`src/rtl/lsu_dmem_ctrl.sv`:
```
// Load/store unit for word-organised DMEM: sub-word RMW stores, sign/zero-extended loads.
// Optional LSU_MISALIGN_SPLIT_EN splits word-crossing accesses over two DMEM cycles.
module lsu_dmem_ctrl #(
  parameter int unsigned ADDR_W = 10,
  parameter int unsigned DATA_W = 32
) (
  input  logic              clk_i,
  input  logic              rst_ni,
  input  logic              req_valid_i,
  output logic              req_ready_o,
  input  logic              req_we_i,
  input  logic [31:0]       req_addr_i,
  input  logic [1:0]        req_size_i,
  input  logic              req_unsigned_i,
  input  logic [DATA_W-1:0] req_wdata_i,
  output logic              rsp_valid_o,
  output logic [DATA_W-1:0] rsp_rdata_o,
  output logic              rsp_err_o,
  output logic [ADDR_W-1:0] dmem_addr_o,
  output logic [DATA_W-1:0] dmem_st_data_o,
  output logic              dmem_st_en_o,
  input  logic [DATA_W-1:0] dmem_ld_data_i
);

`ifdef LSU_MISALIGN_SPLIT_EN
  typedef enum logic [1:0] {IDLE, ACC0, ACC1, RESP} state_e;
`else
  typedef enum logic [1:0] {IDLE, ACC0, RESP} state_e;
`endif

  state_e            state_q, state_d;
  logic [ADDR_W+1:0] addr_q, addr_d;
  logic [1:0]        size_q, size_d;
  logic              we_q, we_d, uns_q, uns_d, err_q, err_d, st_en_q, st_en_d;
  logic [31:0]       wdata_q, wdata_d, rdata_q, rdata_d;
  logic [1:0]        k;
  logic [3:0]        lane_base, lane_lo;
  logic [31:0]       mask_lo, wsh_lo, merged_lo;
  logic [31:0]       lo_src, ld_sh, ld_ext;
  logic [23:0]       hi_src;
  logic [55:0]       ld_pair;
  logic              cross_in, err_in;
`ifdef LSU_MISALIGN_SPLIT_EN
  logic              cross_q, cross_d;
  logic [31:0]       buf0_q, buf0_d;
  logic [3:0]        lane_hi;
  logic [31:0]       mask_hi, wsh_hi, merged_hi;
`endif

  assign k = addr_q[1:0];

  // Byte-lane masks over {word1, word0}; the upper word only exists for split accesses.
  always_comb begin
    case (size_q)
      2'b00:   lane_base = 4'b0001;
      2'b01:   lane_base = 4'b0011;
      default: lane_base = 4'b1111;
    endcase
    lane_lo = lane_base << k;
    wsh_lo  = wdata_q << {k, 3'b000};
    mask_lo = '0;
    for (int unsigned i = 0; i < 4; i++) mask_lo[8*i +: 8] = {8{lane_lo[i]}};
    merged_lo = (dmem_ld_data_i & ~mask_lo) | (wsh_lo & mask_lo);
`ifdef LSU_MISALIGN_SPLIT_EN
    lane_hi = lane_base >> (3'd4 - {1'b0, k});
    wsh_hi  = wdata_q >> (6'd32 - {1'b0, k, 3'b000});
    mask_hi = '0;
    for (int unsigned i = 0; i < 4; i++) mask_hi[8*i +: 8] = {8{lane_hi[i]}};
    merged_hi = (dmem_ld_data_i & ~mask_hi) | (wsh_hi & mask_hi);
`endif
  end

  always_comb begin
    lo_src = dmem_ld_data_i;
    hi_src = '0;
`ifdef LSU_MISALIGN_SPLIT_EN
    if (state_q == ACC1) begin
      lo_src = buf0_q;
      hi_src = dmem_ld_data_i[23:0];
    end
`endif
    ld_pair = {hi_src, lo_src};
    ld_sh   = ld_pair[{k, 3'b000} +: 32];
    case (size_q)
      2'b00:   ld_ext = uns_q ? {24'b0, ld_sh[7:0]}  : {{24{ld_sh[7]}}, ld_sh[7:0]};
      2'b01:   ld_ext = uns_q ? {16'b0, ld_sh[15:0]} : {{16{ld_sh[15]}}, ld_sh[15:0]};
      default: ld_ext = ld_sh;
    endcase
  end

  assign cross_in = ((req_size_i == 2'b01) && (req_addr_i[1:0] == 2'b11)) ||
                    ((req_size_i == 2'b10) && (req_addr_i[1:0] != 2'b00));

  always_comb begin
    err_in = (req_size_i == 2'b11) || (|req_addr_i[31:ADDR_W+2]);
`ifndef LSU_MISALIGN_SPLIT_EN
    err_in = err_in || cross_in;
`endif
  end

  always_comb begin
    state_d        = state_q;
    addr_d         = addr_q;
    size_d         = size_q;
    we_d           = we_q;
    uns_d          = uns_q;
    wdata_d        = wdata_q;
    rdata_d        = rdata_q;
    err_d          = err_q;
    st_en_d        = 1'b0;
`ifdef LSU_MISALIGN_SPLIT_EN
    cross_d        = cross_q;
    buf0_d         = buf0_q;
`endif
    req_ready_o    = 1'b0;
    rsp_valid_o    = 1'b0;
    dmem_addr_o    = '0;
    dmem_st_data_o = '0;
    case (state_q)
      IDLE: begin
        req_ready_o = 1'b1;
        if (req_valid_i) begin
          addr_d  = req_addr_i[ADDR_W+1:0];
          size_d  = req_size_i;
          we_d    = req_we_i;
          uns_d   = req_unsigned_i;
          wdata_d = req_wdata_i;
          rdata_d = '0;
          err_d   = err_in;
`ifdef LSU_MISALIGN_SPLIT_EN
          cross_d = cross_in;
`endif
          if (err_in) begin
            state_d = RESP;
          end else begin
            state_d = ACC0;
            // Write enable is registered so DMEM's clock gate never sees req_* glitches.
            st_en_d = req_we_i;
          end
        end
      end
      ACC0: begin
        dmem_addr_o    = addr_q[ADDR_W+1:2];
        dmem_st_data_o = we_q ? merged_lo : '0;
`ifdef LSU_MISALIGN_SPLIT_EN
        if (cross_q) begin
          state_d = ACC1;
          st_en_d = we_q;
          buf0_d  = dmem_ld_data_i;
        end else begin
          state_d = RESP;
          rdata_d = we_q ? '0 : ld_ext;
        end
`else
        state_d = RESP;
        rdata_d = we_q ? '0 : ld_ext;
`endif
      end
`ifdef LSU_MISALIGN_SPLIT_EN
      ACC1: begin
        dmem_addr_o    = addr_q[ADDR_W+1:2] + 1'b1;
        dmem_st_data_o = we_q ? merged_hi : '0;
        state_d        = RESP;
        rdata_d        = we_q ? '0 : ld_ext;
      end
`endif
      RESP: begin
        rsp_valid_o = 1'b1;
        state_d     = IDLE;
      end
      default: state_d = IDLE;
    endcase
  end

  always_ff @(posedge clk_i or negedge rst_ni) begin
    if (!rst_ni) begin
      state_q <= IDLE;
      addr_q  <= '0;
      size_q  <= '0;
      we_q    <= 1'b0;
      uns_q   <= 1'b0;
      wdata_q <= '0;
      rdata_q <= '0;
      err_q   <= 1'b0;
      st_en_q <= 1'b0;
`ifdef LSU_MISALIGN_SPLIT_EN
      cross_q <= 1'b0;
      buf0_q  <= '0;
`endif
    end else begin
      state_q <= state_d;
      addr_q  <= addr_d;
      size_q  <= size_d;
      we_q    <= we_d;
      uns_q   <= uns_d;
      wdata_q <= wdata_d;
      rdata_q <= rdata_d;
      err_q   <= err_d;
      st_en_q <= st_en_d;
`ifdef LSU_MISALIGN_SPLIT_EN
      cross_q <= cross_d;
      buf0_q  <= buf0_d;
`endif
    end
  end

  assign dmem_st_en_o = st_en_q;
  assign rsp_rdata_o  = rdata_q;
  assign rsp_err_o    = err_q;

endmodule

```
`config.mk`:
```
export PLATFORM = ihp-sg13g2
export DESIGN_NAME = lsu_dmem_ctrl
export DESIGN_NICKNAME = d
export VERILOG_FILES = /design/src/rtl/lsu_dmem_ctrl.sv
export SDC_FILE = /design/constraint.sdc
export NUM_CORES = 1
export LEC_CHECK = 0
export BUFFER_PORTS_ARGS = -buffer_cell sg13g2_buf_1
export CORE_MARGIN = 17
export CORE_UTILIZATION = 50
export CTS_CLUSTER_SIZE = 7
export DETAILED_ROUTE_END_ITERATION = 10
export PLACE_DENSITY = 0.81
export SETUP_SLACK_MARGIN = 0.3
export SKIP_CTS_REPAIR_TIMING = 1
export SYNTH_ARGS = -nofsm -noshare
export SYNTH_HDL_FRONTEND = slang
export SYNTH_SLANG_ARGS = --single-unit
```
`constraint.sdc`:
```
create_clock -name clk_i -period 2.02 [get_ports clk_i]
set_input_delay 0.101 -clock clk_i [delete_from_list [all_inputs] [get_ports clk_i]]
set_output_delay 0.101 -clock clk_i [all_outputs]
set_load 0.005 [all_outputs]
```
==> results of run 1 <==
==> layout by cell type, fill, tap and decap left out <==
cell	netlist	routed
and3_1	1	1
nor2b_2	0	1
nor4_2	1	1
mux4_1	2	2
nand2_1	58	57
nor3_1	11	11
buf_2	16	10
nand2b_1	13	13
inv_2	1	1
nand4_1	1	1
nand2_2	0	1
dfrbpq_2	0	2
buf_4	4	2
nor2_1	22	22
nor4_1	5	5
dfrbpq_1	84	82
buf_1	18	227
nor3_2	1	1
or2_1	4	4
nor2b_1	19	18
o21ai_1	21	21
a21oi_1	34	34
mux2_1	118	118
dlygate4sd3_1	0	48
nor2_2	1	1
and2_1	22	22
nand3_1	1	1
a22oi_1	26	26
buf_8	1	17
inv_1	9	21
==> cell families after synthesis <==
family | count (synthesis)
compound gates | 81
buf+inv | 52
flops | 84
mux | 120
simple gates | 160
==> final cells by class <==
type | instances | area share [%]
clock buffer | 17 | 3.40
timing repair buffer | 287 | 22.2
inverter | 10 | 0.487
clock inverter | 12 | 0.566
multi-input combinational | 361 | 37.7
sequential | 84 | 35.7
==> layer usage <==
| layer | wire length (um) | vias to the layer above | GRT usage [%] |
|---|---|---|---|
| Metal1 | - | 2337 | - |
| Metal2 | 11400 | 2143 | 24.9 |
| Metal3 | 9200 | 175 | 15.1 |
| Metal4 | 1570 | 2 | 0.531 |
| Metal5 | 3 | - | 0 |
==> stage by stage <==
stage               instances  power (mW)  setup WS (ns)  instance area (sq um)
global route              771        4.54          0.267                  11500
detailed placement        689        3.24          0.525                  10200
finish                    771        4.37          0.342                  11500
floorplan                 497        3.09          0.963                   9010
global placement          689        3.22          0.536                  10200
CTS                       718        4.30          0.152                  10700
==> worst paths after layout <==
path	from	to	slack (ns)
worst max-delay path	state_q[0]$_DFFE_PN0P_	dmem_st_data_o[10]	0.34
worst min-delay path	dmem_ld_data_i[30]	rsp_rdata_o[30]$_DFFE_PN0P_	0.04
worst max register to register	addr_q[0]$_DFFE_PN0P_	rsp_rdata_o[4]$_DFFE_PN0P_	0.63
worst min register to register	rsp_rdata_o[9]$_DFFE_PN0P_	rsp_rdata_o[9]$_DFFE_PN0P_	0.29
max in group asynchronous	rst_ni	wdata_q[3]$_DFFE_PN0P_	1.29
min in group asynchronous	rst_ni	rsp_rdata_o[23]$_DFFE_PN0P_	0.13
==> where the power goes <==
part	internal, mW	switching, mW
clock	0.615	0.445
sequential	2.40	0.0827
combinational	0.486	0.346
total	3.50	0.875
==> tightest hold or removal path, stage by stage <==
cell,delay [ns]
buf_1,0.09
a22oi_1,0.09
nand2_1,0.05
==> sequential cells by signal (all words and copies together), names as in the netlist <==
name          cells
dmem_st_en_o      1
uns_q             1
rsp_rdata_o      32
addr_q           12
size_q            2
rsp_err_o         1
state_q           2
wdata_q          32
we_q              1
==> Yosys cell counts (all sizes together) <==
cell type	n	area [sq um]
a21oi	34	308
a22oi	26	282
and2	22	200
and3	1	12.7
buf	42	494
dfrbpq	84	4120
inv	10	56.2
mux2	118	2140
mux4	2	76.2
nand2	58	421
nand2b	13	118
nand3	1	9.07
nand4	1	10.9
nor2	23	171
nor2b	19	172
nor3	12	116
nor4	6	76.2
o21ai	21	191
or2	4	36.3
==> summary.txt, run 1 <==
Logic synthesis
  – Post-synthesis compound-gate area fraction: 8.67%
  – Register area share after synthesis: 45.7%
  – Synth Register Bits: 84
  – Mux cell area share after synthesis: 24.6%
  – Syn Nets: 600
  – Syn Area/Cell: 18.1 sq um
  – Simple-gate share of the synthesized area: 14.9%
  – Largest family of logic cells by synthesized area: multiplexers
  – Count of cell types in the netlist: 27
  – Synthesized area: 9010 sq um
  – Mapped Cells: 497
  – Synth warn: 1
  – XOR/XNOR Fraction of Synth Area: 0%

Finish
  – N_diodes: 0
  – P&R area growth vs syn: 28.1%
  – Share of cells above drive strength 1: 4.80%
  – Area of the multi-input gates: 4350 sq um
  – Utilization after layout: 65.1%
  – # fillers: 878
  – Nets: 864
  – Storage cell area: 4120 sq um

CTS
  – Sink Count: 84
  – TritonCTS clock tree: built
  – Clock transition at the registers of the reported paths: 0.04 ns
  – Clock Path Buffers: 2
  – Worst-Skew Late Latency: 0.34 ns
  – Cts bufs inserted: 17
  – CTS HTree Levels: 4
  – Clock Tree Root: buf_4

Timing
  – Rel. slew slack: 84.4%
  – Fin crit share: 83.1%
  – Final setup viols: 0
  – Hold slack: 0.0423 ns
  – Clock skew: 0.00505 ns
  – Fmax: 596 MHz
  – Max-fanout violation count: 1
  – Setup TNS: 0 ns
  – RSZ-0062 raised after global routing: yes
  – Max Slew Vio Count: 0
  – Min Tclk post-route: 1.68 ns
  – Hold Violations, Final: 0
  – Slew at the pin closest to its max-slew limit: 0.392 ns

Drt
  – Drt wl/cell: 28.7 um
  – Vias: 4657
  – Via/cell ratio: 6.04
  – DR iter-0 viols: 305
  – Antenna-violating nets left: 0
  – Drt drc: 0
  – DRT Pass-1 Iters: 4
  – DRT Wirelength: 22200 um

Worst setup path
  – Most used cell, CP: buf_1
  – Crit end category: output pin
  – Slowest CP cell: dfrbpq_1
  – Critical setup path kind: flop to output pin
  – Worst setup SP type: flop
  – WP buf/inv: 4
  – Slowest Stage Delay on Critical Path: 0.22 ns
  – Crit-path max FO: 8
  – Required @ worst endpoint: 1.92 ns
  – Critical path arrival: 1.58 ns
  – Crit-path cells: nor2b_2, nand2_2, buf_2, buf_1, buf_1, nor3_1, buf_1
  – Top delay family on crit path: buffers and inverters
  – Levels on crit path: 7
  – R2R depth: 7

Floorplanning
  – Die width: 168 um
  – Total die area: 28300 sq um
  – Row cnt: 35
  – Starting density of the core: 50.8%
  – I/O pin cnt: 181
  – Core box area: 17700 sq um
  – Vert. Die Dim: 168 um
  – Tap Cells: 0

Placement
  – GP Congestion: 0.507
  – Buffers added on ports: 180
  – Detail Placement HPWL: 17700 um

Run status
  – Failing checks: max-fanout violations
  – Status: complete, but fails checks

Pwr
  – Static leakage: 464 nW
  – VDD IR max: 3.82 mV
  – P per Cell Area: 379 nW/um^2

Global routing
  – First-pass GRT wire length: 31100 um
  – Initial antenna violation count: 0
  – GR Util All Layers: 9.84%
  – Grt ovf: 0
  – Vias in the first global route: 4413
  – Largest net degree at the start of global routing: 17

Job
  – Max-cap violations: 0

Min path
  – Worst min path class: input port to flop
  – WHS Path Cells: 3
(Power assumes the default switching activity.)
==> run 2: changes to the inputs <==
Clock period 2.02 ns to 1.7 ns, I/O delays scaled along.
==> run 2 against run 1 <==
Net effect: the flow still finishes with violations (max-fanout violations); critical path depth unchanged; clock power increased by 18%; final cell count increased by 5.2%; critical endpoint is now dmem_st_data_o[17]; power increased by 23%; combinational power increased by 42%.
==> summary.txt, run 2 (synthesis results as in run 1) <==
Global routing
  – Vias in the first global route: 4530 (+2.7%)
  – Grt ovf: 0 (unchanged)
  – First-pass GRT wire length: 32000 um (+2.8%)
  – Initial antenna violation count: 0 (unchanged)
  – GR Util All Layers: 10.1% (+0.29 points)
  – Largest net degree at the start of global routing: 17 (unchanged)

Worst setup path
  – R2R depth: 8 (+1)
  – Crit-path max FO: 7 (-1)
  – Crit end category: output pin
  – Reg2reg start: addr_q[0]$_DFFE_PN0P_
  – RR Endpoint: rsp_rdata_o[13]$_DFFE_PN0P_
  – Slowest Stage Delay on Critical Path: 0.19 ns (-0.03 ns)
  – Crit path launch: addr_q[1]$_DFFE_PN0P_
  – Worst setup SP type: flop
  – Reg2reg setup slack: 0.35 ns (-0.28 ns)
  – Crit-path cells: buf_4, or2_1, o21ai_1, buf_2, nand2_1, a21oi_2, buf_1
  – Required @ worst endpoint: 1.62 ns (-0.30 ns)
  – Slowest CP cell: dfrbpq_2
  – Critical path arrival: 1.44 ns (-0.14 ns)
  – Critical setup path kind: flop to output pin
  – Top delay family on crit path: buffers and inverters
  – WP buf/inv: 3 (-1)

Drt
  – Drt wl/cell: 29.8 um (+3.5%)
  – Via/cell ratio: 6.26 (+3.6%)
  – Wl on Metal2: 12400 um (+8.4%)
  – DR iter-0 viols: 402 (+32%)
  – WL Metal4: 2060 um (+31%)
  – Routed wl Metal3: 9690 um (+5.3%)
  – DRT Wirelength: 24100 um (+8.9%)
  – Drt drc: 0 (unchanged)
  – DRT Pass-1 Iters: 5 (+1)
  – Antenna-violating nets left: 0 (unchanged)
  – Vias: 5077 (+9.0%)

Floorplanning
  – Core box area: 17700 sq um (unchanged)
  – I/O pin cnt: 181 (unchanged)
  – Die width: 168 um (unchanged)
  – Vert. Die Dim: 168 um (unchanged)
  – Starting density of the core: 50.8% (unchanged)
  – Total die area: 28300 sq um (unchanged)
  – Row cnt: 35 (unchanged)
  – Tap Cells: 0 (unchanged)

Placement
  – Detail Placement HPWL: 18200 um (+2.7%)
  – Buffers added on ports: 180 (unchanged)
  – Placed cells: 696 (+1.0%)
  – Post-DP Area: 10300 sq um (+0.64%)
  – GP Congestion: 0.508 (+0.32%)
  – Setup WS pre-CTS: 0.325 ns (-0.201 ns)

Run status
  – Status: complete, but fails checks
  – Failing checks: max-fanout violations

Finish
  – Cell area after layout: 12200 sq um (+5.5%)
  – P&R area growth vs syn: 35.2%
  – Most frequent cells in the layout: buf_1 (235), mux2_1 (118), dfrbpq_1 (79)
  – Final Non-Filler Cells: 811 (+5.2%)
  – # fillers: 771 (-12%)
  – N_diodes: 0 (unchanged)
  – Nets: 904 (+4.6%)
  – Share of cells above drive strength 1: 11.1% (+6.3 points)
  – Most common cell after layout, fill and taps aside: buf_1

CTS
  – CTS HTree Levels: 4 (unchanged)
  – Clock Tree Root: buf_4
  – Clock Path Buffers: 2 (unchanged)
  – Clock transition at the registers of the reported paths: 0.03 ns (about the same)
  – Cts bufs inserted: 17 (unchanged)
  – Worst-Skew Late Latency: 0.34 ns (about the same)
  – TritonCTS clock tree: built
  – Sink Count: 84 (unchanged)

Job
  – Max-cap violations: 0 (unchanged)

Timing
  – Clock skew: 0.00686 ns (+0.00181 ns)
  – Fmax: 655 MHz
  – Fin crit share: 89.8%
  – Max Slew Vio Count: 0 (unchanged)
  – Min Tclk post-route: 1.53 ns
  – Hold Violations, Final: 0 (unchanged)
  – Rel. slew slack: 83.6% (-0.71 points)
  – RSZ-0062 raised after global routing: yes
  – Setup TNS: 0 ns (unchanged)
  – Final worst-path setup slack: 0.173 ns (-0.169 ns)
  – Max-fanout violation count: 1 (unchanged)
  – Final setup viols: 0 (unchanged)
  – Slew at the pin closest to its max-slew limit: 0.410 ns (+0.0179 ns)

Pwr
  – Static leakage: 452 nW (-2.5%)
  – P per Cell Area: 441 nW/um^2 (+17%)
  – Overall power: 5.38 mW (+23%)
  – VDD IR max: 5.82 mV (+52%)

Min path
  – Worst min path class: input port to asynchronous set/reset pin
## run 2: cell types whose count changed in the layout (fill, tap and decap cells not counted), sizes merged
cell,delta
buf,+40
## run 2: worst max path at each step
stage / endpoint / depth (start not counted) / slack [ns]
global placement: rsp_rdata_o[13]$_DFFE_PN0P_ / 7 / 0.38
global route: dmem_st_data_o[17] / 7 / 0.07
CTS: dmem_st_data_o[21] / 8 / -0.03
finish: dmem_st_data_o[17] / 7 / 0.17
floorplan: rsp_rdata_o[21]$_DFFE_PN0P_ / 8 / 0.64
detailed placement: rsp_rdata_o[13]$_DFFE_PN0P_ / 7 / 0.32
## run 2: worst reg2reg max path: cells and delay by family, from the launching register on
kind | cells | stage delay (ns)
AO/OA/AOI/OAI | 2 | 0.15
multiplexers | 2 | 0.33
buffers and inverters | 4 | 0.54
flip-flops | 1 | 0.22
## run 2: area by class of cell
cell class | count | area, sq um | share of cell area, %
Clock buffer | 17 | 392 | 3.22
Multi-Input combinational cell | 361 | 4450 | 36.5
Inverter | 10 | 56.2 | 0.462
Timing Repair Buffer | 327 | 3090 | 25.4
Clock inverter | 12 | 65.3 | 0.536
Sequential cell | 84 | 4120 | 33.9
## run 2: routing by layer
layer / share of wire [%] / vias up / global-route usage, %
Metal1: - / 2415 / -
Metal2: 51 / 2339 / 26.5
Metal3: 40 / 319 / 14.8
Metal4: 8.5 / 4 / 0.708
Metal5: 0.14 / - / 0
## run 2: per-stage QoR
stage / util (%) / hold slack, ns
after CTS: 60.6 / -0.0962
after floorplan: - / 0.175
after global placement: 58.0 / 0.253
after global routing: 68.7 / 0.0179
after detailed placement: 58.0 / 0.253
final: 68.7 / 0.0263
## run 2: power breakdown
part	internal [mW]	total [mW]	switching, mW
sequential	2.85	2.94	0.0937
combinational	0.688	1.18	0.491
clock	0.731	1.25	0.522
total	4.27	5.38	1.11
